[src/rtl/fetch_unit.sv]
// fetch_unit: owns the PC, issues in-order word fetches to instruction memory and
// buffers returned {pc, word} pairs for decode; redirects flush and mark in-flight fetches stale.
module fetch_unit #(
    parameter logic [31:0] RESET_PC = 32'h0000_0000,
    parameter int          DEPTH    = 2
) (
    input  logic        clk,
    input  logic        rst,
    output logic        imem_req_valid,
    input  logic        imem_req_ready,
    output logic [31:0] imem_req_addr,
    input  logic        imem_resp_valid,
    input  logic [31:0] imem_resp_data,
    input  logic        redirect_valid,
    input  logic [31:0] redirect_pc,
    output logic        inst_valid,
    input  logic        inst_ready,
    output logic [31:0] inst,
    output logic [31:0] inst_pc
);
    localparam int            AW   = (DEPTH > 1) ? $clog2(DEPTH) : 1;
    localparam int            CW   = $clog2(DEPTH + 1);
    localparam logic [CW:0]   LIM  = (CW + 1)'(DEPTH);
    localparam logic [AW-1:0] LAST = AW'(DEPTH - 1);

    logic [31:0]   r_fetch_pc;
    logic [31:0]   r_resp_pc;
    logic [31:0]   r_pc_q   [DEPTH];
    logic [31:0]   r_word_q [DEPTH];
    logic [AW-1:0] r_head;
    logic [AW-1:0] r_tail;
    logic [CW-1:0] r_count;
    logic [CW-1:0] r_out;
    logic [CW-1:0] r_drop;
    logic          w_acc;
    logic          w_push;
    logic          w_pop;
    logic [31:0]   w_target;

    // credit covers both buffered and in-flight words, so a response always has a free slot
    assign w_target       = redirect_pc & ~32'h3;
    assign imem_req_valid = !rst && !redirect_valid && (({1'b0, r_count} + {1'b0, r_out}) < LIM);
    assign imem_req_addr  = r_fetch_pc;
    assign w_acc          = imem_req_valid && imem_req_ready;
    assign w_push         = imem_resp_valid && !redirect_valid && (r_drop == '0);
    assign inst_valid     = (r_count != '0);
    assign w_pop          = inst_valid && inst_ready && !redirect_valid;
    assign inst           = r_word_q[r_head];
    assign inst_pc        = r_pc_q[r_head];

    always_ff @(posedge clk or posedge rst) begin
        if (rst) begin
            r_fetch_pc <= RESET_PC;
            r_resp_pc  <= RESET_PC;
            r_head     <= '0;
            r_tail     <= '0;
            r_count    <= '0;
            r_out      <= '0;
            r_drop     <= '0;
            for (int i = 0; i < DEPTH; i++) begin
                r_pc_q[i]   <= '0;
                r_word_q[i] <= '0;
            end
        end else begin
            r_out <= r_out + CW'(w_acc) - CW'(imem_resp_valid);
            if (redirect_valid) begin
                // every fetch still in flight after this cycle belongs to the old path
                r_fetch_pc <= w_target;
                r_resp_pc  <= w_target;
                r_head     <= '0;
                r_tail     <= '0;
                r_count    <= '0;
                r_drop     <= r_out - CW'(imem_resp_valid);
            end else begin
                if (w_acc) r_fetch_pc <= r_fetch_pc + 32'd4;
                if (w_push) begin
                    r_pc_q[r_tail]   <= r_resp_pc;
                    r_word_q[r_tail] <= imem_resp_data;
                    r_tail           <= (r_tail == LAST) ? '0 : r_tail + 1'b1;
                    r_resp_pc        <= r_resp_pc + 32'd4;
                end
                if (w_pop) r_head <= (r_head == LAST) ? '0 : r_head + 1'b1;
                if (imem_resp_valid && r_drop != '0) r_drop <= r_drop - 1'b1;
                r_count <= r_count + CW'(w_push) - CW'(w_pop);
            end
        end
    end
endmodule

[config.mk]
export PLATFORM = ihp-sg13g2
export DESIGN_NAME = fetch_unit
export DESIGN_NICKNAME = d
export VERILOG_FILES = /design/src/rtl/fetch_unit.sv
export SDC_FILE = /design/constraint.sdc
export NUM_CORES = 1
export LEC_CHECK = 0
export CELL_PAD_IN_SITES_DETAIL_PLACEMENT = 2
export CELL_PAD_IN_SITES_GLOBAL_PLACEMENT = 2
export CORE_AREA = 18 18 163 274
export CTS_CLUSTER_DIAMETER = 200
export DETAILED_ROUTE_END_ITERATION = 12
export DIE_AREA = 0 0 181 292
export DONT_BUFFER_PORTS = 1
export PLACE_DENSITY = 0.89
export SLEW_MARGIN = 20
export SYNTH_ARGS = -nofsm -noshare
export SYNTH_HDL_FRONTEND = slang
export SYNTH_SLANG_ARGS = --single-unit
export TNS_END_PERCENT = 50
[constraint.sdc]
create_clock -name clk -period 5.8 [get_ports clk]
set_input_delay 0.58 -clock clk [delete_from_list [all_inputs] [get_ports clk]]
set_output_delay 0.58 -clock clk [all_outputs]
set_load 0.02 [all_outputs]
==> results of run 1 <==
area by class of cell:
cell class,instances,area (µm²),share of cell area (%)
Sequential cell,192,9410,51.5
Multi-Input combinational cell,523,6760,37.0
Clock buffer,49,1500,8.23
Timing Repair Buffer,69,501,2.74
Inverter,14,76.2,0.417
Tie cell,4,29.0,0.159
metal layers:
metal | routed length (µm) | part of all wire [%] | vias to the layer above | global-route usage, %
Metal1 | - | - | 3051 | -
Metal2 | 19400 | 55 | 2965 | 24.5
Metal3 | 14600 | 42 | 133 | 12.7
Metal4 | 958 | 2.7 | 0 | 0.221
Metal5 | 0 | 0 | - | 0
synth_stat cells, types with 3 or more instances:
master / number / area (µm²)
dfrbpq_1: 192 / 9410
mux2_1: 188 / 3410
o21ai_1: 65 / 590
nand2_1: 57 / 414
nand3_1: 43 / 390
buf_1: 35 / 254
xor2_1: 26 / 377
nand4_1: 22 / 240
nor2_1: 20 / 145
nor2b_1: 19 / 172
buf_4: 14 / 203
inv_1: 14 / 76.2
buf_2: 13 / 118
or3_1: 10 / 127
nand2b_1: 8 / 72.6
xnor2_1: 8 / 116
a21o_1: 7 / 88.9
and2_1: 7 / 63.5
and3_1: 7 / 88.9
a21oi_1: 6 / 54.4
buf_8: 6 / 142
nand3b_1: 6 / 76.2
a22oi_1: 4 / 43.4
and4_1: 3 / 43.5
nor3_1: 3 / 27.2
nor4_2: 3 / 65.3
worst max-delay path by stage:
stage,startpoint,endpoint,slack (ns),cells past startpoint
detailed placement,imem_resp_valid,r_word_q[63],2.94,6
CTS,r_drop[0],r_word_q[63],3.31,6
floorplan,rst,imem_req_addr[10],1.76,1
finish,r_drop[0],r_word_q[63],3.38,6
global placement,imem_resp_valid,r_word_q[37],3.08,6
global route,r_drop[0],r_word_q[63],3.15,6
state kept, by name, summed over array words and instances, names as in the netlist, 2 cells and up:
signal / flops
r_pc_q: 60
r_word_q: 64
imem_req_addr: 30
r_drop: 2
r_resp_pc: 30
r_count: 2
r_out: 2
worst max-delay path: stages, from the launching register on:
cell and delay, ns:
dfrbpq_1 0.17, nand2b_1 0.20, nor4_1 0.77, buf_1 0.38, buf_1 0.27, buf_1 0.28
mux2_1 0.23
cells in the final DEF (no fill, tap or decap), types with 14 or more instances in the layout:
cell type | synthesis | layout
buf_16 | 0 | 16
nor2b_1 | 19 | 19
nand4_1 | 22 | 22
nand2_1 | 57 | 57
mux2_1 | 188 | 188
o21ai_1 | 65 | 65
buf_1 | 35 | 69
buf_8 | 6 | 33
nor2_1 | 20 | 20
xor2_1 | 26 | 26
dfrbpq_1 | 192 | 192
inv_1 | 14 | 14
nand3_1 | 43 | 43
kinds of logic (layout without fill, tap and decap cells):
| logic type | Yosys count | count (layout) | synth area share [%] |
|---|---|---|---|
| other | 1 | 4 | 0.0428 |
| muxes | 190 | 190 | 20.3 |
| DFF | 192 | 192 | 55.4 |
| xor gates and xnor gates | 34 | 34 | 2.91 |
| buffers and inverters | 82 | 132 | 4.67 |
| and+or+nand+nor | 216 | 216 | 11.9 |
| AOI/OAI and AO/OA | 83 | 83 | 4.66 |
per-stage QoR:
step | utilization [%] | instances
6_report | 50.0 | 851
5_1_grt | 50.0 | 851
4_1_cts | 50.0 | 851
3_3_place_gp | 45.8 | 802
2_1_floorplan | - | 801
3_5_place_dp | 45.8 | 802
power groups by stage:
stage | sequential, mW | combinational (mW) | clock [mW]
3_5_place_dp | 2.63 | 0.871 | 0
5_1_grt | 2.66 | 0.939 | 1.29
3_3_place_gp | 2.60 | 0.839 | 0
2_1_floorplan | 2.56 | 0.748 | 0
6_report | 2.62 | 0.861 | 1.22
4_1_cts | 2.62 | 0.885 | 1.24
==> impl_metrics.yaml, run 1 <==
die:
  initial_core_util_pct: 46.4
  fp.dieW_um: 181
  die_h_um: 292
  core.rowCount: 67
  pin_count: 168
  dieArea_um2: 52900
  core_area_um2: 36600
  taps: 0
grt:
  grt-ovfl-total: 0
  grt_max_degree: 91
  grt_pass1_wl_mm: 53.7
  grt_pass1_vias: 6751
  antenna_found_initial: 0
  track_usage_pct: 8.98
drt:
  vias: 6149
  wl_per_cell_um: 41.1
  drtIter0Drc: 281
  route.detailed.drc: 0
  wl_mm: 34.9
  drt-vias-per-instance: 7.23
  dr.pass1.iters: 4
  ant_nets: 0
synth:
  ys_ff_latch: 192
  synth.avg_cell_area_um2: 21.3
  synth_cells: 798
  synthFlopType: "dfrbpq_1"
  synth_cell_type_count: 35
  synthesis.area_um2: 17000
  ys_seq_area_share_pct: 55.4
  yosys_warnings: 1
sta:
  fin_setup_tns_ns: 0
  slew_viol_final: 0
  finalSetupViolCount: 0
  post-route-min-period_ns: 2.42
  drv_fanout: 1
  tightest_slew_ns: 0.935
  grt_setup_unrepaired: "no"
  max_slew_margin_pct: 62.7
  whs_ns: 0.269
  fin_skew_ns: 0.0108
  max_clock_freq_mhz: 414
  period_share_pct: 41.6
  final.setup.worst_slack_ns: 3.38
  hold_violations: 0
worst_setup_path:
  crit_arrival_ns: 2.67
  worst_r2r_startpoint: "r_drop[0]"
  rr_worst_depth: 6
  ff2ff_setup_slack_ns: 3.38
  critPathMaxFanout: 8
  crit_type: "reg2reg"
  worstPathRequired_ns: 6.05
  cp-end-kind: "flop"
  worst_setup_path_start_kind: "flop"
  r2r_end: "r_word_q[63]"
power:
  p_sw_mw: 1.05
  p_comb_share_pct: 18.3
  p_leak_nw: 1250
  p_seq_share_pct: 55.7
  clockPowerShare_pct: 26.0
  max-vdd-ir-drop_mv: 3.12
  powerDensity_nw_per_um2: 257
  power.total_mw: 4.70
  switching_share_pct: 22.4
  internal_power_mw: 3.65
worst_hold_path:
  min_to: "r_head"
  hold_depth: 1
  min_from: "redirect_valid"
  min_path_type: "in2reg"
flow_run:
  maxCapViolCount: 0
clock_tree:
  htreeDepth: 5
  cts_tree: "done"
  cts_made_buffers: 49
  cts_setup_buffers: 0
  cts_resized: 0
  cts.sinks: 192
  cts_hold_buf: 0
  cts_buffer_depth: 3
  path_clk_slew_ns: 0.03
  insertion_delay_ns: 0.38
  cts_root_buf: "buf_8"
cells_and_area:
  syn2layout_area_growth_pct: 7.72
  num_antenna_cells: 0
  drive_above_1_share_pct: 6.93
  fin_area_um2: 18300
  nFillCells: 2109
  nNetsFinal: 923
placement:
  hpwl_mm: 26.4
  io_buffer_count: 0
  post-place-ws_ns: 2.94
  gp_congestion: 0.518
  placed_area_um2: 16800
outcome:
  status: "complete, but fails checks"
  violations: "max-fanout violations"
Note: power is estimated with default switching activity, not from simulation.
==> run 2, diff against run 1 <==
Settings changed: CORE_AREA 18 18 163 274 to 18 18 175 295, DIE_AREA 0 0 181 292 to 0 0 193 313, PLACE_DENSITY 0.89 to 0.81.
Clock period 5.8 ns to 2 ns, I/O delays scaled along.
==> run 2 against run 1 <==
The run ends with negative hold slack, max-fanout violations unresolved. Critical path depth grew 2. Total power rose to 2.9 times the previous value. Core utilization fell by 4.4 points. First-iteration DRC count grew 2.8%. Fmax grew 41%. Global-route usage is 0.88 points lower. Non-clock buffer count is 98 higher. Setup slack got worse by 3.1 ns. Clock-buffer cell count did not move. Combinational power increased to 3.1 times the previous value. Cell count grew 12%. Critical path type unchanged. Critical endpoint is now imem_req_addr[28].
==> impl_metrics.yaml, run 2 (synthesized netlist as in run 1, its figures left out) <==
sta:
  whs_ns: -0.0237
  post-route-min-period_ns: 1.72
  fin_setup_tns_ns: 0
  grt_setup_unrepaired: "no"
  max_slew_margin_pct: 85.8
  fin_skew_ns: 0.00710
  drv_fanout: 1
  final.setup.worst_slack_ns: 0.284
  max_clock_freq_mhz: 583
  slew_viol_final: 0
  finalSetupViolCount: 0
  hold_violations: 10
  period_share_pct: 85.8
  tightest_slew_ns: 0.356
cells_and_area:
  final_common_cell: "dfrbpq_1"
  mostFrequentLayoutCells: "dfrbpq_1, mux2_1, buf_1"
  fin_area_um2: 19700
  reg.largest.list: "r_word_q: 64 flops, r_pc_q: 60 flops"
  nFillCells: 2544
  nNetsFinal: 1021
  fin_util_pct: 45.5
  multi_input_area_um2: 6760
  num_antenna_cells: 0
  syn2layout_area_growth_pct: 15.9
  largest_register: "r_word_q"
  drive_above_1_share_pct: 7.80
  regArea_um2: 9410
  fin_cells: 949
  largest_register_ff_count: 64
die:
  core_area_um2: 43200
  taps: 0
  die_h_um: 313
  core.rowCount: 73
  dieArea_um2: 60400
  fp.dieW_um: 193
  initial_core_util_pct: 39.3
  pin_count: 168
drt:
  wl_metal2_mm: 20.1
  wl_mm: 36.5
  drt-vias-per-instance: 6.64
  drtIter0Drc: 289
  route.detailed.drc: 0
  vias: 6304
  ant_nets: 0
  dr.pass1.iters: 4
  wl_metal4_um: 504
  wl_per_cell_um: 38.5
  wl_metal3_mm: 16.0
worst_setup_path:
  worstPathRequired_ns: 2.25
  critical_path.n_buffers_inverters: 3
  max_stage_delay_ns: 0.28
  crit_chain: "nand4_1 > buf_1 > nor3_1 > nand4_1 > buf_1 > buf_1 > o21ai_1 > nand3_1"
  cpMaxStageDelayCell: "dfrbpq_1"
  crit_family: "simple AND/OR/NAND/NOR gates"
  crit_arrival_ns: 1.97
  crit_top_cell: "buf_1"
  crit_type: "reg2reg"
  critPathMaxFanout: 7
  cp-end-kind: "flop"
  worst_setup_path_start_kind: "flop"
clock_tree:
  cts_tree: "done"
  insertion_delay_ns: 0.38
  cts_made_buffers: 49
  htreeDepth: 5
  cts.sinks: 192
  path_clk_slew_ns: 0.03
  cts_buffer_depth: 3
  cts_root_buf: "buf_8"
placement:
  post-place-ws_ns: 0.262
  placed_area_um2: 17000
  io_buffer_count: 0
  dp.cells: 824
  gp_congestion: 0.504
  hpwl_mm: 26.2
grt:
  track_usage_pct: 8.10
  antenna_found_initial: 0
  grt-ovfl-total: 0
  grt_pass1_vias: 7062
  grt_max_degree: 51
  grt_pass1_wl_mm: 54.9
worst_hold_path:
  min_path_type: "in2reg"
power:
  p_sw_mw: 3.05
  switching_share_pct: 22.2
  p_seq_share_pct: 55.0
  p_leak_nw: 1610
  p_comb_share_pct: 19.1
  powerDensity_nw_per_um2: 698
  internal_power_mw: 10.7
  power.total_mw: 13.7
  max-vdd-ir-drop_mv: 8.25
  clockPowerShare_pct: 25.9
flow_run:
  maxCapViolCount: 0
outcome:
  status: "complete, but fails checks"
  violations: "negative hold slack, max-fanout violations"
run 2: worst paths after layout:
kind | startpoint | endpoint | slack, ns | depth (start not counted)
max in group asynchronous | rst | r_word_q[41] | 1.37 | 4
min reg2reg | r_pc_q[25] | r_pc_q[25] | 0.29 | 2
min | redirect_valid | r_resp_pc[24] | -0.02 | 2
max reg2reg | imem_req_addr[15] | imem_req_addr[28] | 0.28 | 8
max | imem_req_addr[15] | imem_req_addr[28] | 0.28 | 8
min in group asynchronous | rst | r_word_q[62] | 0.10 | 2
run 2: repair_timing:
item,4_1_cts,5_1_grt
resized for setup,0,0
setup buffers,0,0
hold endpoints to repair,119,0
hold buffers,67,0
run 2: worst reg2reg max path, stage delays in order (launching register included):
cell      delay [ns]
dfrbpq_1        0.28
nand4_1         0.13
buf_1           0.14
nor3_1          0.22
nand4_1         0.27
buf_1           0.17
buf_1           0.15
o21ai_1         0.12
nand3_1         0.10
run 2: final cells by class:
class / count / share of cell area [%]
Clock buffer: 49 / 7.65
Tie cell: 4 / 0.148
Multi-Input combinational cell: 523 / 34.4
Timing Repair Buffer: 167 / 9.56
Inverter: 14 / 0.415
Sequential cell: 192 / 47.8
run 2: metal layers:
layer	GRT usage, %	part of all wire (%)
Metal3	12.9	44
Metal4	0.122	1.4
Metal5	0	0
Metal2	20.1	55
run 2: power groups by stage:
stage | Clock, mW | Combinational [mW] | Sequential, mW
floorplan | 0 | 2.17 | 7.37
global placement | 0 | 2.51 | 7.54
detailed placement | 0 | 2.57 | 7.60
CTS | 3.62 | 2.70 | 7.57
global route | 3.80 | 2.88 | 7.67
finish | 3.55 | 2.63 | 7.55
==> run 3, diff against run 2 <==
Settings changed: PLACE_DENSITY 0.81 to 0.83.
==> run 3 against run 2 <==
The flow still finishes with violations (negative hold slack, max-fanout violations). Non-clock buffer count unchanged. Clock-buffer cell count unchanged. Via count increased by 2.6%. Sequential share of layout area decreased by 0.062 points. Sequential power about the same. Critical endpoint is now imem_req_addr[24]. Largest cell class unchanged. Largest power group unchanged.
==> impl_metrics.yaml, run 3 (synthesized netlist as in run 1, its figures left out) <==
outcome:
  status: "complete, but fails checks"
  violations: "negative hold slack, max-fanout violations"
sta:
  tightest_slew_ns: 0.408
  finalSetupViolCount: 0
  final.setup.worst_slack_ns: 0.300
  whs_ns: -0.0222
  fin_setup_tns_ns: 0
  post-route-min-period_ns: 1.70
  fin_skew_ns: 0.00889
  grt_setup_unrepaired: "no"
  hold_violations: 5
  slew_viol_final: 0
  period_share_pct: 85.0
  max_clock_freq_mhz: 588
  max_slew_margin_pct: 83.7
  drv_fanout: 1
die:
  die_h_um: 313
  core.rowCount: 73
  fp.dieW_um: 193
  initial_core_util_pct: 39.3
  taps: 0
  dieArea_um2: 60400
  pin_count: 168
  core_area_um2: 43200
worst_hold_path:
  min_to: "r_resp_pc[23]"
  min_path_type: "in2reg"
  hold_depth: 2
  min_from: "redirect_valid"
cells_and_area:
  reg.largest.list: "r_word_q: 64 flops, r_pc_q: 60 flops"
  drive_above_1_share_pct: 7.59
  fin_util_pct: 45.6
  syn2layout_area_growth_pct: 16.0
  mostFrequentLayoutCells: "dfrbpq_1, mux2_1, buf_1"
  largest_register_ff_count: 64
  num_antenna_cells: 0
  fin_area_um2: 19700
  fin_cells: 949
  nNetsFinal: 1021
  final_common_cell: "dfrbpq_1"
  largest_register: "r_word_q"
drt:
  drt-vias-per-instance: 6.82
  route.detailed.drc: 0
  vias: 6468
  drtIter0Drc: 323
  wl_mm: 37.2
  wl_metal4_um: 533
  ant_nets: 0
  wl_per_cell_um: 39.2
  wl_metal3_mm: 15.6
  wl_metal2_mm: 21.1
  dr.pass1.iters: 4
worst_setup_path:
  worst_r2r_startpoint: "imem_req_addr[2]"
  cp-end-kind: "flop"
  ff2ff_setup_slack_ns: 0.30
  critical_path.n_buffers_inverters: 2
  rr_worst_depth: 7
  max_stage_delay_ns: 0.30
  r2r_end: "imem_req_addr[24]"
  worstPathRequired_ns: 2.25
  critPathMaxFanout: 8
  worst_setup_path_start_kind: "flop"
  crit_family: "simple AND/OR/NAND/NOR gates"
  crit_arrival_ns: 1.95
  crit_chain: "nand4_1 > nor2_2 > nand4_1 > buf_2 > buf_1 > o21ai_1 > nand3_1"
  crit_top_cell: "nand4_1"
  cpMaxStageDelayCell: "dfrbpq_1"
  crit_type: "reg2reg"
grt:
  grt_pass1_wl_mm: 56.0
  grt_max_degree: 53
  grt_pass1_vias: 7129
  antenna_found_initial: 0
  track_usage_pct: 8.26
  grt-ovfl-total: 0
power:
  power.total_mw: 13.8
  clockPowerShare_pct: 25.9
  switching_share_pct: 22.6
  internal_power_mw: 10.7
  p_sw_mw: 3.12
  p_comb_share_pct: 19.3
  p_seq_share_pct: 54.8
  p_leak_nw: 1610
  powerDensity_nw_per_um2: 701
  max-vdd-ir-drop_mv: 4.89
placement:
  dp.cells: 823
  gp_congestion: 0.504
  post-place-ws_ns: 0.271
  hpwl_mm: 26.5
  placed_area_um2: 17000
  io_buffer_count: 0
clock_tree:
  path_clk_slew_ns: 0.03
  htreeDepth: 5
  cts_tree: "done"
  cts.sinks: 192
  cts_made_buffers: 49
  insertion_delay_ns: 0.38
  cts_root_buf: "buf_8"
  cts_resized: 0
  cts_buffer_depth: 3
flow_run:
  maxCapViolCount: 0
run 3: what timing repair did:
item / 4_1_cts / 5_1_grt
hold endpoints to repair: 118 / 0
setup buffers: 0 / 0
hold buffers: 69 / 0
run 3: layout make-up:
type | count | area (µm²)
Sequential cell | 192 | 9410
Clock buffer | 49 | 1500
Fill cell | 2541 | 23500
Inverter | 14 | 81.6
Tie cell | 4 | 29.0
Timing Repair Buffer | 167 | 1910
Multi-Input combinational cell | 523 | 6760
run 3: power groups by stage:
stage	Combinational, mW	Clock [mW]	Sequential (mW)
after floorplan	2.17	0	7.37
after detailed placement	2.57	0	7.61
after global routing	2.90	3.79	7.69
after global placement	2.51	0	7.53
final	2.67	3.57	7.57
after CTS	2.71	3.60	7.57
run 3: per-layer routing:
layer   global-route usage, %  share of wire (%)
Metal2                   21.7                 57
Metal4                  0.194                1.4
Metal5                      0                  0
Metal3                   12.1                 42
run 3: how the worst max path moves through the flow:
stage,start,cells past startpoint,slack [ns],endpoint
floorplan,imem_req_addr[14],8,0.66,imem_req_addr[31]
detailed placement,imem_req_addr[2],7,0.27,imem_req_addr[26]
global placement,imem_req_addr[2],7,0.31,imem_req_addr[26]
CTS,imem_req_addr[2],7,0.26,imem_req_addr[24]
global route,imem_req_addr[2],7,0.06,imem_req_addr[26]
finish,imem_req_addr[2],7,0.30,imem_req_addr[24]
run 3: worst register-to-register path: cells and delay by family (launching register included):
| family | cells | stage delay [ns] |
|---|---|---|
| simple gates | 4 | 0.82 |
| buf+inv | 2 | 0.33 |
| flops | 1 | 0.30 |
| compound gates | 1 | 0.13 |
